$ cat src/rtl/input_conditioner.sv
// Per-channel synchronizer, debouncer and edge detector for buttons/switches.
// Optional macro INPUT_CONDITIONER_TOGGLE_EN adds a press-to-toggle flop per channel.
module input_conditioner #(
    parameter int CHANNELS        = 5,
    parameter int SYNC_STAGES     = 2,
    parameter int DEBOUNCE_CYCLES = 1000000
) (
    input  logic                clock,
    input  logic                reset_n,
    input  logic [CHANNELS-1:0] raw_in,
    output logic [CHANNELS-1:0] level,
    output logic [CHANNELS-1:0] rise,
    output logic [CHANNELS-1:0] fall,
    output logic [CHANNELS-1:0] toggle
);

    localparam int CW = $clog2(DEBOUNCE_CYCLES + 1);
    localparam logic [CW-1:0] LAST_COUNT = CW'(DEBOUNCE_CYCLES - 1);

    genvar gi;
    generate
        for (gi = 0; gi < CHANNELS; gi++) begin : g_ch
            logic [SYNC_STAGES-1:0] sync_reg;
            logic [CW-1:0]          count_reg;
            logic                   level_reg;
            logic                   rise_reg;
            logic                   fall_reg;
            logic                   sync_s;

            assign sync_s = sync_reg[SYNC_STAGES-1];

            always_ff @(posedge clock or negedge reset_n) begin
                if (!reset_n) begin
                    sync_reg <= '0;
                end else begin
                    sync_reg <= {sync_reg[SYNC_STAGES-2:0], raw_in[gi]};
                end
            end

            // Any cycle where the synchronized input agrees with the accepted
            // level restarts the count, so only an unbroken run is accepted.
            always_ff @(posedge clock or negedge reset_n) begin
                if (!reset_n) begin
                    count_reg <= '0;
                    level_reg <= 1'b0;
                    rise_reg  <= 1'b0;
                    fall_reg  <= 1'b0;
                end else if (sync_s == level_reg) begin
                    count_reg <= '0;
                    rise_reg  <= 1'b0;
                    fall_reg  <= 1'b0;
                end else if (count_reg == LAST_COUNT) begin
                    count_reg <= '0;
                    level_reg <= sync_s;
                    rise_reg  <= sync_s;
                    fall_reg  <= ~sync_s;
                end else begin
                    count_reg <= count_reg + CW'(1);
                    rise_reg  <= 1'b0;
                    fall_reg  <= 1'b0;
                end
            end

            assign level[gi] = level_reg;
            assign rise[gi]  = rise_reg;
            assign fall[gi]  = fall_reg;

`ifdef INPUT_CONDITIONER_TOGGLE_EN
            logic toggle_reg;

            always_ff @(posedge clock or negedge reset_n) begin
                if (!reset_n) begin
                    toggle_reg <= 1'b0;
                end else if (rise_reg) begin
                    toggle_reg <= ~toggle_reg;
                end
            end

            assign toggle[gi] = toggle_reg;
`else
            assign toggle[gi] = 1'b0;
`endif
        end
    endgenerate

endmodule

$ cat config.mk
export PLATFORM = ihp-sg13g2
export DESIGN_NAME = input_conditioner
export DESIGN_NICKNAME = d
export VERILOG_FILES = /design/src/rtl/input_conditioner.sv
export SDC_FILE = /design/constraint.sdc
export NUM_CORES = 1
export LEC_CHECK = 0
export ABC_AREA = 1
export BUFFER_PORTS_ARGS = -buffer_cell sg13g2_buf_2
export CAP_MARGIN = 20
export CORE_MARGIN = 20
export CORE_UTILIZATION = 31
export CTS_BUF_LIST = sg13g2_buf_8 sg13g2_buf_16
export CTS_CLUSTER_DIAMETER = 40
export DETAILED_ROUTE_END_ITERATION = 6
export SYNTH_ARGS = -nofsm -noshare
export SYNTH_HDL_FRONTEND = slang
export SYNTH_SLANG_ARGS = --single-unit
$ cat constraint.sdc
create_clock -name clock -period 2 [get_ports clock]
set_clock_uncertainty 0.1 [all_clocks]
set_input_delay 0.2 -clock clock [delete_from_list [all_inputs] [get_ports clock]]
set_output_delay 0.2 -clock clock [all_outputs]
set_load 0.02 [all_outputs]
==> out/metrics.cfg, run 1 <==
[flow_run]
max-cap-violations = 0

[pwr]
combPwrFrac_pct = 1.5
power.net_switching_uw = 1010
p_leak_uw = 1.31
intPower_uw = 5810
p_sw_share_pct = 14.8
power_density_nw_per_um2 = 554
clock_power_share_pct = 48.3
ir_worst_vdd_uv = 8210
seq_power_share_pct = 50.2

[critical_path]
critPathCaptureType = flop
cp-start-kind = flop
crit_required_ns = 2.13
r2r-end = g_ch[4].count_reg[17]
critPathMaxFanout = 4
path_class = reg2reg
rrSetupSlack_ns = -0.005
crit_end = g_ch[4].count_reg[17]
crit_start = g_ch[4].count_reg[0]
r2r_start = g_ch[4].count_reg[0]
critPathArrivalTime_ns = 2.13
rr_worst_depth = 12

[final_layout]
nets = 741
area_growth_pct = 21.4
largest_reg_flops = 100
drive_gt1_share_pct = 16.6
final_cells = 735
antenna_cells = 0
finish.utilization_pct = 38.4
fin_area_sq_um = 12300
fillers = 1979

[floorplan]
die_y_um = 221
ios = 27
die_area_sq_um = 48800
tapCellCount = 0
start_util_pct = 31.6
core_sq_um = 32100
die_width_um = 221
row_count = 47

[sta]
final_hold_viol_count = 1
fin_hold_ws_ns = -0.00970
relSlewSlack_pct = 86.3
drv_slew = 0
drv_fanout = 1
worst_slew_pin_slew_ns = 0.344
fmax_ghz = 0.499
final.setup.worst_slack_ns = -0.00521
min_period_ns = 2.01
fin_crit_sh_pct = 100
setup_viol = 1
rsz0062_at_grt = yes
tns_ns = -0.00521

[drt]
wl_um = 14600
drt_iter0_markers = 159
vias = 4175
via_per_inst = 5.68
first_pass_iters = 4
drtAntennaViolNets = 0
wl_per_cell_um = 19.8
drc = 0

[cts]
clock-sinks = 125
cts_tree = done
htree_levels = 5
cts-buffers-inserted = 49
clk_pin_slew_worst_paths_ns = 0.02
clock-root-buffer = buf_8
clkLatencyLatePin_ns = 0.37
clockBufferDepth = 3

[run_status]
violations = negative hold slack, max-fanout violations, negative setup slack
status = finished, violations left

[grt]
antenna_found_initial = 0
grt_usage_pct = 4.03
grt_overflow_total = 0
grt_pass1_vias = 4150
grt_pass1_wl_um = 23200
grt_max_degree = 17

[logic_synthesis]
syn_inst = 608
ys_seq_area_share_pct = 60.4
avgSynthCellArea_sq_um = 16.7
ys_ff_latch = 125
syn_area_sq_um = 10100
synth_cell_type_count = 22
yosys_warnings = 1

[placement]
dp_slack_ns = 0.0583
dpl.cell_count = 634
io_buffers = 21
placed_area_sq_um = 10400
gp_congestion = 0.469
hpwl_um = 9790

[hold_path]
hp-class = in2async

## stage by stage
step | power, uW | hold slack (ns)
global placement | 3540 | 0.0845
global route | 7010 | 0.00274
floorplan | 3490 | 0.0836
detailed placement | 3540 | 0.0842
finish | 6820 | -0.00970
CTS | 6860 | 0.00350
## cells by family after synthesis
group	count (synthesis)	share of synthesized area [%]
buf+inv	116	6.68
simple gates	348	31.0
other cells	1	0.0716
xor+xnor	5	0.716
flops	125	60.4
compound gates	13	1.16
## cell type report
type                    instances  area, sq um  share of cell area (%)
tie cells                       5         36.3                   0.295
multi-input cells             366         3340                    27.1
inverters                      91          495                    4.03
repair buffers                 96          786                    6.38
clock buffers                  49         1500                    12.2
clock inverters                 3         16.3                   0.133
flip-flops and latches        125         6130                    49.8
## timing repair
action / in CTS / in global routing
setup buffers: 0 / 44
endpoints found under the hold margin: 5 / 0
hold buffers: 5 / 0
resized for setup: 0 / 5
endpoints found under the setup margin: 0 / 15
## worst max-delay path, cell delays in order (launching register included)
cell,delay (ns)
dfrbpq_2,0.19
nand2_2,0.07
nor3_2,0.14
nand4_1,0.23
nor3_2,0.17
nand3_1,0.17
nor3_2,0.16
nand3_1,0.20
buf_1,0.12
nor2_2,0.08
and2_1,0.12
nor2_2,0.04
nor3_2,0.07
## synthesized netlist by cell type
cell type | count | area share (%)
nand2_1 | 41 | 2.9
nand2_2 | 11 | 1.2
o21ai_1 | 7 | 0.63
and2_1 | 4 | 0.36
dfrbpq_1 | 125 | 60
nor2_1 | 126 | 9.0
nand2b_2 | 4 | 0.57
a21oi_1 | 6 | 0.54
xnor2_1 | 5 | 0.72
tielo | 1 | 0.072
inv_1 | 91 | 4.9
nor2_2 | 1 | 0.11
and3_1 | 5 | 0.63
nor3_1 | 84 | 7.5
nand3_1 | 14 | 1.3
nand4_1 | 11 | 1.2
nor2b_1 | 6 | 0.54
nor3_2 | 21 | 3.4
buf_1 | 25 | 1.8
nor4_1 | 12 | 1.3
nand3b_1 | 1 | 0.13
nor2b_2 | 7 | 0.88
## how the worst min path moves through the flow
| stage | to | cells after the start | startpoint |
|---|---|---|---|
| finish | g_ch[2].count_reg[19] | 1 | reset_n |
| global route | g_ch[2].count_reg[19] | 1 | reset_n |
| CTS | g_ch[2].count_reg[19] | 1 | reset_n |
| detailed placement | g_ch[1].sync_reg[1] | 0 | g_ch[1].sync_reg[0] |
| global placement | g_ch[1].sync_reg[1] | 0 | g_ch[1].sync_reg[0] |
| floorplan | g_ch[0].sync_reg[1] | 0 | g_ch[0].sync_reg[0] |
## power by group through the flow
stage	Combinational, uW	Sequential (uW)	Clock (uW)
2_1_floorplan	41.6	3450	0
6_report	101	3430	3290
3_5_place_dp	95.3	3450	0
3_3_place_gp	94.5	3450	0
4_1_cts	102	3420	3340
5_1_grt	115	3430	3470
## placed cells by master, fill, tap and decap left out, types with 6 or more instances in the layout
cell type / n
nor4_1: 12
buf_16: 16
nor2b_1: 6
dfrbpq_1: 123
buf_2: 24
nor3_1: 84
a21oi_1: 6
o21ai_1: 7
nand2_1: 41
buf_1: 67
nand4_1: 11
nand2_2: 11
nor3_2: 21
inv_1: 94
nor2_1: 123
buf_8: 33
nand3_1: 14
nor2b_2: 7
## metal layers
| layer | wire length [um] | track usage (%) | vias up |
|---|---|---|---|
| Metal3 | 6320 | 6.54 | 45 |
| Metal4 | 231 | 0 | 0 |
| Metal1 | - | - | 2293 |
| Metal5 | 0 | 0 | - |
| Metal2 | 8010 | 9.93 | 1837 |
(Power assumes the default switching activity.)
==> run 2: changes to the inputs <==
--- a/config.mk
+++ b/config.mk
@@ -8,8 +8,7 @@
 export ABC_AREA = 1
 export BUFFER_PORTS_ARGS = -buffer_cell sg13g2_buf_2
 export CAP_MARGIN = 20
-export CORE_MARGIN = 20
-export CORE_UTILIZATION = 31
+export CORE_UTILIZATION = 40
 export CTS_BUF_LIST = sg13g2_buf_8 sg13g2_buf_16
 export CTS_CLUSTER_DIAMETER = 40
 export DETAILED_ROUTE_END_ITERATION = 6
==> run 2 against run 1 <==
The run ends with max-fanout violations unresolved. Count of clock-buffer cells in the layout unchanged. Sequential power about the same. Combinational power about the same. Setup slack improved by 0.052 ns. Via count increased by 0.77%. Final cell count decreased by 0.82%. Flip-flop and latch count unchanged. Routed wire length increased by 1.7%. Fmax increased by 2.7%. Clock power about the same. First-iteration DRC count increased by 9.4%.
==> out/metrics.cfg, run 2 (synthesis results as in run 1) <==
[run_status]
status = finished, violations left  ; unchanged
violations = max-fanout violations  ; was negative hold slack, max-fanout violations, negative setup slack

[grt]
grt_overflow_total = 0  ; unchanged
grt_pass1_vias = 4242  ; was 4,150
grt_pass1_wl_um = 24200  ; was 23,200 um
antenna_found_initial = 0  ; unchanged
grt_usage_pct = 5.45  ; was 4.03%
grt_max_degree = 17  ; unchanged

[cts]
htree_levels = 5  ; unchanged
clk_pin_slew_worst_paths_ns = 0.02  ; about the same
clock-root-buffer = buf_8  ; unchanged
cts_tree = done  ; unchanged
clock-sinks = 125  ; unchanged
clkLatencyLatePin_ns = 0.37  ; about the same
clockBufferDepth = 3  ; unchanged
cts-buffers-inserted = 49  ; unchanged

[flow_run]
max-cap-violations = 0  ; unchanged

[sta]
rsz0062_at_grt = yes  ; unchanged
relSlewSlack_pct = 85.3  ; was 86.3%
drv_slew = 0  ; unchanged
fmax_ghz = 0.512  ; was 0.499 GHz
fin_crit_sh_pct = 97.7  ; was 100%
drv_fanout = 1  ; unchanged
final_hold_viol_count = 0  ; was 1
setup_viol = 0  ; was 1
min_period_ns = 1.95  ; was 2.01 ns
worst_slew_pin_slew_ns = 0.368  ; was 0.344 ns
tns_ns = 0  ; was -0.00521 ns

[pwr]
ir_worst_vdd_uv = 5190  ; was 8210 uV
power_density_nw_per_um2 = 555  ; was 554 nW/um^2
p_leak_uw = 0.848  ; was 1.31 uW

[floorplan]
row_count = 41  ; was 47
die_y_um = 194  ; was 221 um
ios = 27  ; unchanged
start_util_pct = 41.2  ; was 31.6%
core_sq_um = 24600  ; was 32,100 sq um
die_area_sq_um = 37700  ; was 48,800 sq um
tapCellCount = 0  ; unchanged
die_width_um = 194  ; was 221 um

[final_layout]
final_common_cell = nor2_1
fillers = 1385  ; was 1,979
area_growth_pct = 21.2  ; was 21.4%
antenna_cells = 0  ; unchanged
finish.utilization_pct = 49.9  ; was 38.4%
drive_gt1_share_pct = 17.3  ; was 16.6%
nets = 735  ; was 741
most-common-layout-cells = 124 x nor2_1, 122 x dfrbpq_1, 94 x inv_1, 84 x nor3_1, 58 x buf_1  ; was 123 x nor2_1, 123 x dfrbpq_1, 94 x inv_1, 84 x nor3_1, 67 x buf_1
final_cells = 729  ; was 735
fin_area_sq_um = 12300  ; about the same
largest_reg_flops = 100  ; unchanged

[drt]
first_pass_iters = 5  ; was 4
drc = 0  ; unchanged
drtAntennaViolNets = 0  ; unchanged
drt_iter0_markers = 174  ; was 159
vias = 4207  ; was 4,175
wl_per_cell_um = 20.3  ; was 19.8 um
wl_um = 14800  ; was 14,600 um
via_per_inst = 5.77  ; was 5.68

[hold_path]
hp-start = g_ch[2].sync_reg[0]
hp-class = reg2reg  ; was in2async
min_path_cells = 0
worstHoldEndpoint = g_ch[2].sync_reg[1]

[placement]
dpl.cell_count = 634  ; unchanged
hpwl_um = 9930  ; was 9790 um
gp_congestion = 0.478  ; was 0.469
placed_area_sq_um = 10400  ; unchanged
io_buffers = 21  ; unchanged

[critical_path]
critPathCaptureType = flop  ; unchanged
cp-start-kind = flop  ; unchanged
rrSetupSlack_ns = 0.05  ; was -0.005 ns
path_class = reg2reg  ; unchanged
r2r_start = g_ch[4].count_reg[0]  ; unchanged
r2r-end = g_ch[4].count_reg[19]  ; was g_ch[4].count_reg[17]
critPathMaxFanout = 4  ; unchanged
crit_required_ns = 2.15  ; was 2.13 ns
critPathArrivalTime_ns = 2.10  ; was 2.13 ns
rr_worst_depth = 11  ; was 12

## run 2: changes by cell type in the layout (fill, tap and decap cells not counted), sizes merged
cell / change
buf: -7
dlygate4sd3: +1
## run 2: where the power goes
part | switching [uW] | total [uW] | internal (uW)
Combinational | 73.2 | 103 | 29.5
Clock | 920 | 3290 | 2370
Sequential | 10.9 | 3430 | 3410
Total | 1000 | 6820 | 5810
## run 2: worst max-delay path by stage
stage                              start                    end  slack, ns  cells past startpoint
finish              g_ch[4].count_reg[0]  g_ch[4].count_reg[19]       0.05                     11
floorplan           g_ch[3].count_reg[0]  g_ch[3].count_reg[19]       0.35                     11
CTS                 g_ch[1].count_reg[0]  g_ch[1].count_reg[19]       0.05                     11
global route        g_ch[1].count_reg[0]  g_ch[1].count_reg[19]      -0.09                     12
global placement    g_ch[1].count_reg[0]  g_ch[1].count_reg[17]       0.13                     11
detailed placement  g_ch[1].count_reg[0]  g_ch[1].count_reg[17]       0.06                     11
## run 2: critical path: stages (launching register included)
cell and delay, ns:
dfrbpq_2 0.19, nand2_2 0.07, nor3_2 0.12, nand4_1 0.23, nor3_2 0.18, nand3_1 0.19
nor3_2 0.15, nand3_1 0.19, nor3_2 0.20, nand2_2 0.10, nand2b_2 0.03, nor2b_2 0.08
## run 2: per-stage QoR
| step | hold WS, ns | setup slack [ns] | power, uW |
|---|---|---|---|
| after floorplan | 0.0836 | 0.351 | 3490 |
| after global placement | 0.0857 | 0.134 | 3540 |
| after CTS | 0.0902 | 0.0471 | 6860 |
| after global routing | 0.0930 | -0.0894 | 7010 |
| after detailed placement | 0.0842 | 0.0641 | 3540 |
| final | 0.0902 | 0.0469 | 6820 |
## run 2: area by class of cell
class / instances / area [sq um] / area share [%]
Clock inverter: 3 / 16.3 / 0.133
Timing Repair Buffer: 90 / 760 / 6.19
Inverter: 91 / 495 / 4.03
Tie cell: 5 / 36.3 / 0.295
Sequential cell: 125 / 6130 / 49.9
Multi-Input combinational cell: 366 / 3340 / 27.2
Clock buffer: 49 / 1500 / 12.2
## run 2: layer usage
| layer | wire length (um) | vias to the layer above | track usage (%) |
|---|---|---|---|
| Metal1 | - | 2275 | - |
| Metal2 | 8430 | 1871 | 13.8 |
| Metal5 | 5 | - | 0 |
| Metal4 | 286 | 3 | 0 |
| Metal3 | 6080 | 58 | 8.55 |
## run 2: repair_timing
action	CTS	global route
hold buffers	6	0
endpoints found under the setup margin	0	20
endpoints found under the hold margin	7	0
resized for setup	0	7
setup buffers	0	37
